**config.mk**
```make
export PLATFORM = asap7
export DESIGN_NAME = key_debounce_ctrl_flat
export DESIGN_NICKNAME = d
export VERILOG_FILES = /design/src/rtl/key_debounce_ctrl_if.sv /design/src/rtl/key_debounce_ctrl.sv /design/src/flat_wrapper.sv
export SDC_FILE = /design/constraint.sdc
export NUM_CORES = 1
export LEC_CHECK = 0
export ABC_AREA = 1
export BUFFER_PORTS_ARGS = -buffer_cell BUFx2_ASAP7_75t_R
export CORE_ASPECT_RATIO = 0.8
export CORE_UTILIZATION = 50
export CORNER = TC
export CTS_BUF_LIST = BUFx8_ASAP7_75t_R
export CTS_CLUSTER_SIZE = 24
export DETAILED_ROUTE_END_ITERATION = 16
export PLACE_DENSITY = 0.71
export SLEW_MARGIN = 30
export SYNTH_ARGS = -nofsm -noshare
export SYNTH_HDL_FRONTEND = slang
export SYNTH_SLANG_ARGS = --single-unit
```
**constraint.sdc**
```tcl
# times in ps, capacitances in fF
create_clock -name sys_clk -period 439 [get_ports sys_clk]
set_input_delay 43.9 -clock sys_clk [delete_from_list [all_inputs] [get_ports sys_clk]]
set_output_delay 43.9 -clock sys_clk [all_outputs]
set_load 3 [all_outputs]
```
**src/rtl/key_debounce_ctrl_if.sv**
```systemverilog
// Bundle for the four raw push-buttons and the control registers they drive.
interface key_debounce_ctrl_if;
    logic [3:0] key;
    logic [3:0] key_flag;
    logic [1:0] waveform_counter;
    logic [4:0] freq_counter;
    logic [4:0] freq_counter2;

    modport master (
        output key,
        input  key_flag,
        input  waveform_counter,
        input  freq_counter,
        input  freq_counter2
    );

    modport slave (
        input  key,
        output key_flag,
        output waveform_counter,
        output freq_counter,
        output freq_counter2
    );
endinterface

```
**src/rtl/key_debounce_ctrl.sv**
```systemverilog
// Four-key debouncer: per-key synchronizer and stable-count filter, a one-cycle
// press pulse per key, and the waveform / frequency step registers it drives.
module key_debounce_ctrl #(
    parameter int CNT_MAX   = 999_999,
    parameter int FREQ_MAX  = 31,
    parameter int FREQ_INIT = 0
) (
    input  logic               sys_clk,
    input  logic               sys_rst,
    key_debounce_ctrl_if.slave bus
);

    localparam int              CNT_W     = (CNT_MAX < 1) ? 1 : $clog2(CNT_MAX + 1);
    localparam logic [CNT_W-1:0] CNT_LIMIT = CNT_W'(CNT_MAX);
    localparam logic [4:0]      FREQ_TOP  = 5'(FREQ_MAX);
    localparam logic [4:0]      FREQ_RST  = 5'(FREQ_INIT);

    logic [3:0]       key_p0;
    logic [3:0]       key_p1;
    logic [CNT_W-1:0] cnt_p2 [4];
    logic [3:0]       db_p2;
    logic [3:0]       db_p3;
    logic [3:0]       flag_p3;
    logic [1:0]       wave_p4;
    logic [4:0]       freq_p4;
    logic [4:0]       freq2_p4;

    function automatic logic [4:0] sat_inc(input logic [4:0] v);
        return (v >= FREQ_TOP) ? v : v + 5'd1;
    endfunction

    function automatic logic [4:0] sat_dec(input logic [4:0] v);
        return (v == 5'd0) ? v : v - 5'd1;
    endfunction

    function automatic logic [4:0] freq_step(input logic [4:0] v, input logic up, input logic down);
        logic [4:0] r;
        r = v;
        if (up && !down) begin
            r = sat_inc(v);
        end else if (down && !up) begin
            r = sat_dec(v);
        end
        return r;
    endfunction

    // Stage p0/p1: two-flop synchronizer; idle level is released (1).
    always_ff @(posedge sys_clk or posedge sys_rst) begin
        if (sys_rst) begin
            key_p0 <= 4'hF;
            key_p1 <= 4'hF;
        end else begin
            key_p0 <= bus.key;
            key_p1 <= key_p0;
        end
    end

    // Stage p2: independent stable-count filter per key. The state flips only
    // on the (CNT_MAX+1)-th consecutive cycle that the synchronized level differs.
    always_ff @(posedge sys_clk or posedge sys_rst) begin
        if (sys_rst) begin
            for (int i = 0; i < 4; i++) begin
                cnt_p2[i] <= '0;
            end
            db_p2 <= 4'hF;
        end else begin
            for (int i = 0; i < 4; i++) begin
                if (key_p1[i] == db_p2[i]) begin
                    cnt_p2[i] <= '0;
                end else if (cnt_p2[i] == CNT_LIMIT) begin
                    db_p2[i]  <= key_p1[i];
                    cnt_p2[i] <= '0;
                end else begin
                    cnt_p2[i] <= cnt_p2[i] + CNT_W'(1);
                end
            end
        end
    end

    // Stage p3: press pulse on a debounced 1->0 transition only.
    always_ff @(posedge sys_clk or posedge sys_rst) begin
        if (sys_rst) begin
            db_p3   <= 4'hF;
            flag_p3 <= 4'h0;
        end else begin
            db_p3   <= db_p2;
            flag_p3 <= db_p3 & ~db_p2;
        end
    end

    // Stage p4: control registers act on the edge that ends the pulse cycle.
    always_ff @(posedge sys_clk or posedge sys_rst) begin
        if (sys_rst) begin
            wave_p4  <= 2'd0;
            freq_p4  <= FREQ_RST;
            freq2_p4 <= 5'd0;
        end else begin
            if (flag_p3[0]) begin
                wave_p4 <= wave_p4 + 2'd1;
            end
            freq_p4 <= freq_step(freq_p4, flag_p3[1], flag_p3[2]);
            if (flag_p3[3]) begin
                freq2_p4 <= freq2_p4 + 5'd1;
            end
        end
    end

    assign bus.key_flag         = flag_p3;
    assign bus.waveform_counter = wave_p4;
    assign bus.freq_counter     = freq_p4;
    assign bus.freq_counter2    = freq2_p4;

endmodule

```
**src/flat_wrapper.sv**
```systemverilog
// flat-port wrapper written by rule: the top's interface ports become plain ports
module key_debounce_ctrl_flat 
#(
    parameter int CNT_MAX   = 999_999,
    parameter int FREQ_MAX  = 31,
    parameter int FREQ_INIT = 0
)
  (sys_clk, sys_rst, bus_key, bus_key_flag, bus_waveform_counter, bus_freq_counter, bus_freq_counter2);
  key_debounce_ctrl_if bus_i ();
  input  logic sys_clk;
  input  logic sys_rst;
  input wire logic [$bits(bus_i.key)-1:0] bus_key;
  output wire logic [$bits(bus_i.key_flag)-1:0] bus_key_flag;
  output wire logic [$bits(bus_i.waveform_counter)-1:0] bus_waveform_counter;
  output wire logic [$bits(bus_i.freq_counter)-1:0] bus_freq_counter;
  output wire logic [$bits(bus_i.freq_counter2)-1:0] bus_freq_counter2;
  assign bus_i.key = bus_key;
  assign bus_key_flag = bus_i.key_flag;
  assign bus_waveform_counter = bus_i.waveform_counter;
  assign bus_freq_counter = bus_i.freq_counter;
  assign bus_freq_counter2 = bus_i.freq_counter2;
  key_debounce_ctrl #(.CNT_MAX(CNT_MAX), .FREQ_MAX(FREQ_MAX), .FREQ_INIT(FREQ_INIT)) u_core (.sys_clk(sys_clk), .sys_rst(sys_rst), .bus(bus_i));
endmodule
```
==> results of run 1 <==
==> metrics by stage <==
stage                     hold slack, ps  setup WS, ps
after floorplan                     33.5           168
after global placement              48.0           174
after detailed placement            48.7           168
after CTS                          0.740           167
after global routing               0.409           155
final                               2.97           168
==> cell usage after synthesis <==
| cell | instances | area (um2) |
|---|---|---|
| AND2x2 | 17 | 1.49 |
| AND2x4 | 2 | 0.292 |
| AND3x1 | 50 | 4.37 |
| AND4x1 | 5 | 0.510 |
| AO21x1 | 16 | 1.40 |
| AOI211x1 | 2 | 0.350 |
| AOI21x1 | 33 | 3.85 |
| BUFx2 | 3 | 0.219 |
| BUFx6f | 1 | 0.146 |
| DFFASRHQNx1 | 112 | 42.5 |
| FAx1 | 1 | 0.204 |
| INVx1 | 92 | 4.02 |
| INVx2 | 7 | 0.408 |
| INVx3 | 2 | 0.146 |
| INVx6 | 1 | 0.117 |
| NAND2x1 | 84 | 7.35 |
| NAND2x2 | 7 | 1.02 |
| NAND3x1 | 16 | 2.57 |
| NAND3x2 | 1 | 0.292 |
| NOR2x1 | 91 | 7.96 |
| NOR2x2 | 12 | 1.75 |
| NOR3x1 | 8 | 1.28 |
| OA211x2 | 2 | 0.233 |
| OA21x2 | 12 | 1.22 |
| OAI21x1 | 29 | 3.38 |
| OR2x2 | 1 | 0.0875 |
| OR3x1 | 6 | 0.525 |
| TIEHIx1 | 1 | 0.0437 |
| XNOR2x2 | 7 | 1.12 |
| XOR2x2 | 12 | 1.92 |
==> where the power goes <==
part | switching (mW) | internal [mW]
logic | 0.0215 | 0.00634
clock network | 0.104 | 0.0844
registers | 0.00359 | 0.175
==> final timing paths <==
kind	start	endpoint	slack [ps]	depth (start not counted)
setup / recovery	u_core.bus.key_flag[2]	u_core.bus.freq_counter[0]	168	6
hold / removal	bus_key[1]	u_core.key_p0[1]	3	2
min in group asynchronous	sys_rst	u_core.cnt_p2[51]	34	2
max in group asynchronous	sys_rst	u_core.cnt_p2[9]	276	3
setup reg to reg	u_core.bus.key_flag[2]	u_core.bus.freq_counter[0]	168	6
hold reg to reg	u_core.key_p0[0]	u_core.key_p1[0]	47	1
==> cell type report <==
type,instances,area [um2]
inverters,102,4.72
tie cells,112,4.90
multi-input cells,414,43.2
clock buffers,10,1.75
repair buffers,28,2.07
fillers,909,76.2
well taps,88,2.57
clock inverters,6,0.525
flip-flops and latches,112,42.5
==> worst max-delay path: stages, from the launching register on <==
cell	delay, ps
DFFASRHQNx1	92
INVx6	19
NOR2x2	18
AO21x1	34
AOI21x1	25
NOR2x2	26
XOR2x2	38
==> metal layers <==
metal / GRT usage (%) / wire length (um) / part of all wire, % / vias to the layer above
M7: 0 / 0 / 0 / -
M6: 0 / 0 / 0 / 0
M5: 1.38 / 20 / 1.5 / 0
M4: 2.43 / 87 / 6.7 / 22
M3: 14.2 / 645 / 49 / 197
M2: 17.3 / 551 / 42 / 3002
M1: - / - / - / 2161
==> cells by family (layout without fill, tap and decap cells) <==
group	after synthesis	in the layout
other	1	112
adders and majority gates	1	1
xor gates and xnor gates	19	19
and+or+nand+nor	300	300
DFF	112	112
AOI/OAI and AO/OA	94	94
buffers and inverters	106	146
==> sequential cells by signal, indices dropped and copies added (netlist names) <==
name and count:
u_core.cnt_p2 80, u_core.bus.freq_counter2 5, u_core.bus.freq_counter 5, u_core.bus.key_flag 4, u_core.db_p2 4, u_core.db_p3 4
u_core.key_p0 4, u_core.key_p1 4, u_core.bus.waveform_counter 2
==> reports/qor.txt, run 1 <==
Setup TNS Final - 0 ps
RSZ-0062 raised after global routing - no
Commonest cells after routing, fill and taps aside - 112 x DFFASRHQNx1, 112 x TIEHIx1, 91 x INVx1, 91 x NOR2x1, 84 x NAND2x1
Clock skew - 4.89 ps
Dpl cell area - 99.5 um2
DRC - 0
Root buffer cell - BUFx8
CTS resizes - 0
Worst Setup End Kind - flip-flop
Ant. Diodes - 0
Slew margin rel. - 34.8%
Worst skew pair latency - 59 ps
Post-synthesis sequential area ratio - 46.8%
IO buf count - 21
Initial drt markers - 113
Total Routing Usage GR - 7.19%
Cell Area, Synth - 90.7 um2
Largest net degree at the start of global routing - 62
Final Cycle Share - 61.8%
Max-Cap Viols - 0
Synth cell types - 30
Post-synthesis cell count - 633
Overflow after GRT - 0
# hold bufs at CTS - 4
Minimum clock period - 271 ps
Adder and majority gate portion of the synthesized area - 0.225%
Chip height - 14.1 um
Full die area - 240 um2
Pins Over Slew Limit - 0
Hold Vio Cnt, Final - 0
Final #Nets - 786
IO Count - 22
Detailed Route WL - 1310 um
Synth Warn # - 1
Kind of critical path - reg2reg
Final design utilization - 57.3%
Post-synthesis compound-gate area fraction - 11.5%
Crit Path Max Fanout - 6
Final Non-Filler Cells - 872
Outcome - finished clean
Clk buf depth - 2
Total Power - 395 uW
#FFs+latches synth - 112
CTS tree - built
Reg clk slew, reported paths - 20 ps
Routed Antenna Nets - 0
Placement Rows - 44
Peak VDD IR - 1700 uV
Crit path launch type - flip-flop
Inst Count DP - 851
Worst-Margin Slew - 209 ps
Via count - 5382
Clk sinks - 112
Share of cells above drive strength 1 - 16.3%
WP data arrival - 311 ps
Core ar. - 178 um2
Num CTS Buffers - 9
Simple-gate area share of the yosys netlist - 32.5%
Count of final setup violators - 0
WL/cell - 1.50 um
Setup bufs post-CTS - 0
Final instance area - 102 um2
H-tree level count - 3
XOR/XNOR Fraction of Synth Area - 3.36%
Post-DR vias/cell - 6.17
CP required - 479 ps
Largest family of logic cells by synthesized area - simple AND/OR/NAND/NOR gates
Detailed Routing Iterations Pass 1 - 3
Power per cell area - 3870 nW/um2
Die Wd - 17.1 um
Final HPWL DP - 986 um
Initial Utilization - 50.9%
Worst hold path class - in2reg
Synth-to-Final Area Change - 12.6%
P_leak - 66.5 nW
Vias in the first global route - 5205
Avg Inst Size Synth - 0.143 um2
Routability Congestion - 0.548
Global-route wire length before repair - 2290 um
Fmax - 3.69 GHz
Power figures use the tool's default switching activity.
==> run 2: changes to the inputs <==
Settings changed: ABC_AREA 1 to 0, PLACE_DENSITY 0.71 to 0.69.
Clock period 439 ps to 257 ps, I/O delays scaled along.
==> reports/qor.txt, run 2 <==
WP data arrival - 324 ps
IO Count - 22
Core ar. - 149 um2
Setup ws final - -27.8 ps
Top-area cell type share of the netlist area - 55.4%
P_leak - 85.8 nW
Wire length on M3 - 649 um
Root buffer cell - BUFx8
Initial Utilization - 51.5%
Full die area - 207 um2
Pins Over Slew Limit - 0
Hold Vio Cnt, Final - 0
Cell Area, Synth - 76.6 um2
Ant. Diodes - 0
Power per cell area - 6830 nW/um2
Placement Rows - 40
Post-synthesis sequential area ratio - 55.4%
Post-DR vias/cell - 6.31
Synth Warn # - 1
Synth cell types - 29
Count leader, synth - DFFASRHQNx1
Share of cells above drive strength 1 - 36.3%
IO buf count - 21
Global-route wire length before repair - 2190 um
Async SR Flop Fraction - 100%
Largest net degree at the start of global routing - 31
Peak VDD IR - 4290 uV
Worst hold path class - in2async
Final Cycle Share - 111%
DRC - 0
Vias in the first global route - 4957
Clk sinks - 112
Fillcell total - 753
Fmax - 3.51 GHz
Worst skew pair latency - 58 ps
Largest Register - u_core.cnt_p2
Kind of critical path - reg2reg
Top post-synthesis cells by area - DFFASRHQNx1 55%, AND3x1 6.1%, XOR2x2 4.6%
Count of final setup violators - 45
Max-Cap Viols - 0
Outcome - finished, violations left
Setup TNS Final - -501 ps
Slew margin rel. - 69.4%
Top_reg_cell synth - DFFASRHQNx1
Initial drt markers - 137
Chip height - 13.1 um
Via count - 5234
Worst Setup End Kind - flip-flop
#FFs+latches synth - 112
Wl on M2 - 510 um
Worst-Margin Slew - 98.0 ps
Routed Antenna Nets - 0
Synth-to-Final Area Change - 31.0%
Post-synthesis cell count - 474
Synth cell count leaders - 112 x DFFASRHQNx1, 53 x AND3x1, 45 x INVx1
Commonest cells after routing, fill and taps aside - 112 x DFFASRHQNx1, 112 x TIEHIx1, 110 x BUFx3
Crit path launch type - flip-flop
Reg clk slew, reported paths - 21 ps
CTS tree - built
Num CTS Buffers - 9
Die Wd - 15.8 um
Total Routing Usage GR - 8.02%
Minimum clock period - 285 ps
DR WL M4 - 91 um
Max FFs per register - 80
CP required - 296 ps
Cell taking the most area after synthesis - DFFASRHQNx1
Clk buf depth - 2
Avg Inst Size Synth - 0.162 um2
Final #Nets - 751
Routability Congestion - 0.577
Detailed Route WL - 1270 um
Final HPWL DP - 928 um
Crit Path Max Fanout - 3
Overflow after GRT - 0
Pre-CTS setup slack - -34.8 ps
RSZ-0062 raised after global routing - yes
Failing checks - negative setup slack
WL/cell - 1.54 um
Clock skew - 4.91 ps
H-tree level count - 3
Detailed Routing Iterations Pass 1 - 3
## run 2: cell types whose count changed in the layout (fill, tap and decap cells not counted), sizes merged, moves of 8 or more
cell   previous run  this run
OR4               0        13
NOR2            103        22
INV             108        50
AOI21            33         0
AO21             16         8
XOR2             12        22
OR5               0        11
NAND3            17         0
AND2             19        29
NAND2            91        38
OR3               6        33
OR2               1        17
BUF              38       165
## run 2: cell families (layout without fill, tap and decap cells)
| logic type | count (synthesis) | in the layout | share of synthesized area, % |
|---|---|---|---|
| other | 1 | 112 | 0.0571 |
| XOR/XNOR | 33 | 33 | 6.93 |
| flip-flops | 112 | 112 | 55.4 |
| AO/OA/AOI/OAI | 42 | 42 | 5.96 |
| adder cells (fa/ha/maj) | 1 | 1 | 0.267 |
| AND/OR/NAND/NOR | 232 | 232 | 27.8 |
| buffers and inverters | 53 | 217 | 3.56 |
## run 2: final cells by class
class | instances | area, um2 | share of cell area [%]
Tap cell | 80 | 2.33 | 2.33
Sequential cell | 112 | 42.5 | 42.3
Clock buffer | 9 | 1.57 | 1.57
Timing Repair Buffer | 156 | 13.9 | 13.9
Clock inverter | 7 | 1.08 | 1.08
Multi-Input combinational cell | 308 | 32.1 | 32.0
Inverter | 45 | 2.01 | 2.01
Tie cell | 112 | 4.90 | 4.88
## run 2: path summary, 6_finish.rpt
path                                   start           endpoint  slack [ps]  depth (start not counted)
setup / recovery           u_core.cnt_p2[24]  u_core.cnt_p2[34]         -28                          6
max in group asynchronous            sys_rst  u_core.cnt_p2[46]         140                          5
min in group sys_clk              bus_key[3]   u_core.key_p0[3]          17                          4
setup reg to reg           u_core.cnt_p2[24]  u_core.cnt_p2[34]         -28                          6
hold / removal                       sys_rst  u_core.cnt_p2[71]           4                          3
hold reg to reg             u_core.key_p0[1]   u_core.key_p1[1]          47                          1
## run 2: metal layers
layer	part of all wire, %	vias up	GRT usage [%]
M2	40	2956	18.9
M4	7.1	22	2.52
M5	1.7	0	1.59
M7	0	-	0
M1	-	2022	-
M3	51	234	16.3
M6	0	0	0
## run 2: worst max-delay path, cell delays in order (launching register included)
cell and delay (ps):
DFFASRHQNx1 62, OR5x1 60, BUFx6f 24, OR3x1 30, OR3x1 37, XOR2x2 36, AND2x2 19
## run 2: power breakdown
group          leakage [nW]  total (mW)  switching (mW)  internal, mW
Sequential             16.2       0.303         0.00342         0.299
Combinational          66.7      0.0636          0.0391        0.0244
Clock                  2.94       0.319           0.184         0.135
## run 2: timing repair
| action | 4_1_cts | 5_1_grt |
|---|---|---|
| pin swaps | 32 | 34 |
| setup endpoints to repair | 42 | 56 |
| setup buffers | 15 | 10 |
| resized for setup | 9 | 14 |
| endpoints found under the hold margin | 20 | 1 |
| hold buffers | 12 | 1 |
## run 2: metrics by stage
stage | power [mW] | std cells | hold slack, ps | instance area, um2 | utilization [%]
finish | 0.686 | 829 | 3.54 | 100 | 67.5
global route | 0.710 | 829 | 2.03 | 100 | 67.5
CTS | 0.690 | 822 | 1.29 | 99.1 | 66.7
detailed placement | 0.370 | 779 | 31.2 | 93.9 | 63.1
global placement | 0.369 | 779 | 31.3 | 93.9 | 63.1
floorplan | 0.353 | 585 | 15.3 | 81.8 | -
==> run 3: changes to the inputs <==
Settings changed: CORE_UTILIZATION 50 to 30, PLACE_DENSITY 0.69 to default.
==> reports/qor.txt, run 3 (synthesis gave the netlist of run 2 again) <==
Detailed Routing Iterations Pass 1 - 2
Num CTS Buffers - 9
Fin Hold WS - 11.4 ps
Peak VDD IR - 3170 uV
Placement Rows - 52
Crit Path Max Fanout - 6
Reg-to-Reg Start - u_core.cnt_p2[44]
Via count - 5184
Commonest cells after routing, fill and taps aside - 112 x DFFASRHQNx1, 112 x TIEHIx1, 110 x BUFx3
R2R cell count - 5
Count of final setup violators - 44
Total Power - 693 uW
IO Count - 22
CTS tree - built
Root buffer cell - BUFx8
P_leak - 87.1 nW
Hold Vio Cnt, Final - 0
Share of cells above drive strength 1 - 36.7%
Worst Setup End Kind - flip-flop
Vias in the first global route - 5040
Multi-input logic area - 32.2 um2
Clk buf depth - 2
Crit path launch type - flip-flop
Routed Antenna Nets - 0
Total Routing Usage GR - 5.24%
Minimum clock period - 281 ps
Final HPWL DP - 961 um
GRT M4 Usage - 1.80%
Core ar. - 250 um2
Final Cycle Share - 109%
Ant. Diodes - 0
Pins Over Slew Limit - 0
Largest net degree at the start of global routing - 29
Clk sinks - 112
Clock skew - 4.24 ps
Slew margin rel. - 77.6%
WP data arrival - 333 ps
Initial drt markers - 107
Power per cell area - 6840 nW/um2
End of the critical path - u_core.cnt_p2[59]
Gr busiest metal - M2
Worst skew pair latency - 58 ps
Worst-Margin Slew - 71.7 ps
RSZ-0062 raised after global routing - yes
IO buf count - 21
CP required - 309 ps
Kind of critical path - reg2reg
DRC - 0
Worst hold path class - in2async
Die Wd - 19.9 um
Synth-to-Final Area Change - 32.2%
Overflow after GRT - 0
R2R Setup Slk - -24 ps
Setup ws final - -24.3 ps
WL/cell - 1.54 um
Wl on M2 - 530 um
Initial Utilization - 30.6%
DR WL M4 - 68 um
Pre-CTS setup slack - -25.4 ps
Post-DR vias/cell - 6.06
Fillcell total - 1201
Largest Register - u_core.cnt_p2
Routability Congestion - 0.534
Reg clk slew, reported paths - 21 ps
R2R Path End - u_core.cnt_p2[59]
Area taken by flip-flops and latches - 42.5 um2
Outcome - finished, violations left
Chip height - 16.3 um
Max FFs per register - 80
Fmax - 3.56 GHz
Global-route wire length before repair - 2260 um
M2 Usage GRT - 11.6%
Wire length on M3 - 699 um
Final design utilization - 40.5%
Max-Cap Viols - 0
Failing checks - negative setup slack
Final #Nets - 754
Detailed Route WL - 1320 um
Critical path origin - u_core.cnt_p2[44]
GRT M3 Usage - 11.0%
Full die area - 324 um2
H-tree level count - 3
## run 3: cell count changes in the layout (fill, tap and decap cells not counted), moves of 2 or more
cell and change:
INVx4 +2, CKINVDCx5p33 -2, INVx6 -2, BUFx8 +2
## run 3: layout make-up
| cell class | count | share of cell area (%) |
|---|---|---|
| multi-input combinational | 308 | 31.8 |
| tap | 104 | 2.99 |
| clock inverter | 5 | 0.374 |
| timing repair buffer | 159 | 14.2 |
| sequential | 112 | 41.9 |
| inverter | 45 | 1.99 |
| tie | 112 | 4.84 |
| clock buffer | 11 | 1.90 |
## run 3: power by group
part	switching, mW	leakage (nW)	internal, mW	total [mW]
Clock	0.172	3.04	0.153	0.325
Combinational	0.0394	67.8	0.0251	0.0646
Sequential	0.00349	16.2	0.300	0.303
## run 3: critical path, cell delays in order (launching register included)
cell and delay (ps):
DFFASRHQNx1 62, OR5x1 60, OR3x2 49, OR3x2 46
OR4x1 40, AND3x2 19
## run 3: stage by stage
step	area [um2]	cells	setup TNS, ps
final	101	856	-432
after floorplan	81.8	585	-927
after global routing	101	856	-762
after global placement	94.8	805	-357
after CTS	99.8	848	-523
after detailed placement	94.8	805	-444
## run 3: timing repair
item                       CTS  global route
gates resized for setup     12            17
setup buffers               15             7
pin swaps                   39            35
hold endpoints to repair    21             2
setup endpoints to repair   38            56
hold buffers                12             2
gates cloned                 0             0
## run 3: per-layer routing
layer | vias to the layer above | share of wire [%]
M1 | 2028 | -
M2 | 2979 | 40
M3 | 156 | 53
M4 | 21 | 5.2
M5 | 0 | 1.4
M6 | 0 | 0
M7 | - | 0
## run 3: worst min-delay path by stage
stage	cells after the start	slack, ps	from	to
final	4	11	sys_rst	u_core.cnt_p2[76]
after global routing	4	9	sys_rst	u_core.cnt_p2[76]
after CTS	3	0.4	bus_key[0]	u_core.key_p0[0]
after detailed placement	1	31	bus_key[1]	u_core.key_p0[1]
after global placement	1	31	bus_key[3]	u_core.key_p0[3]
after floorplan	0	15	bus_key[0]	u_core.key_p0[0]
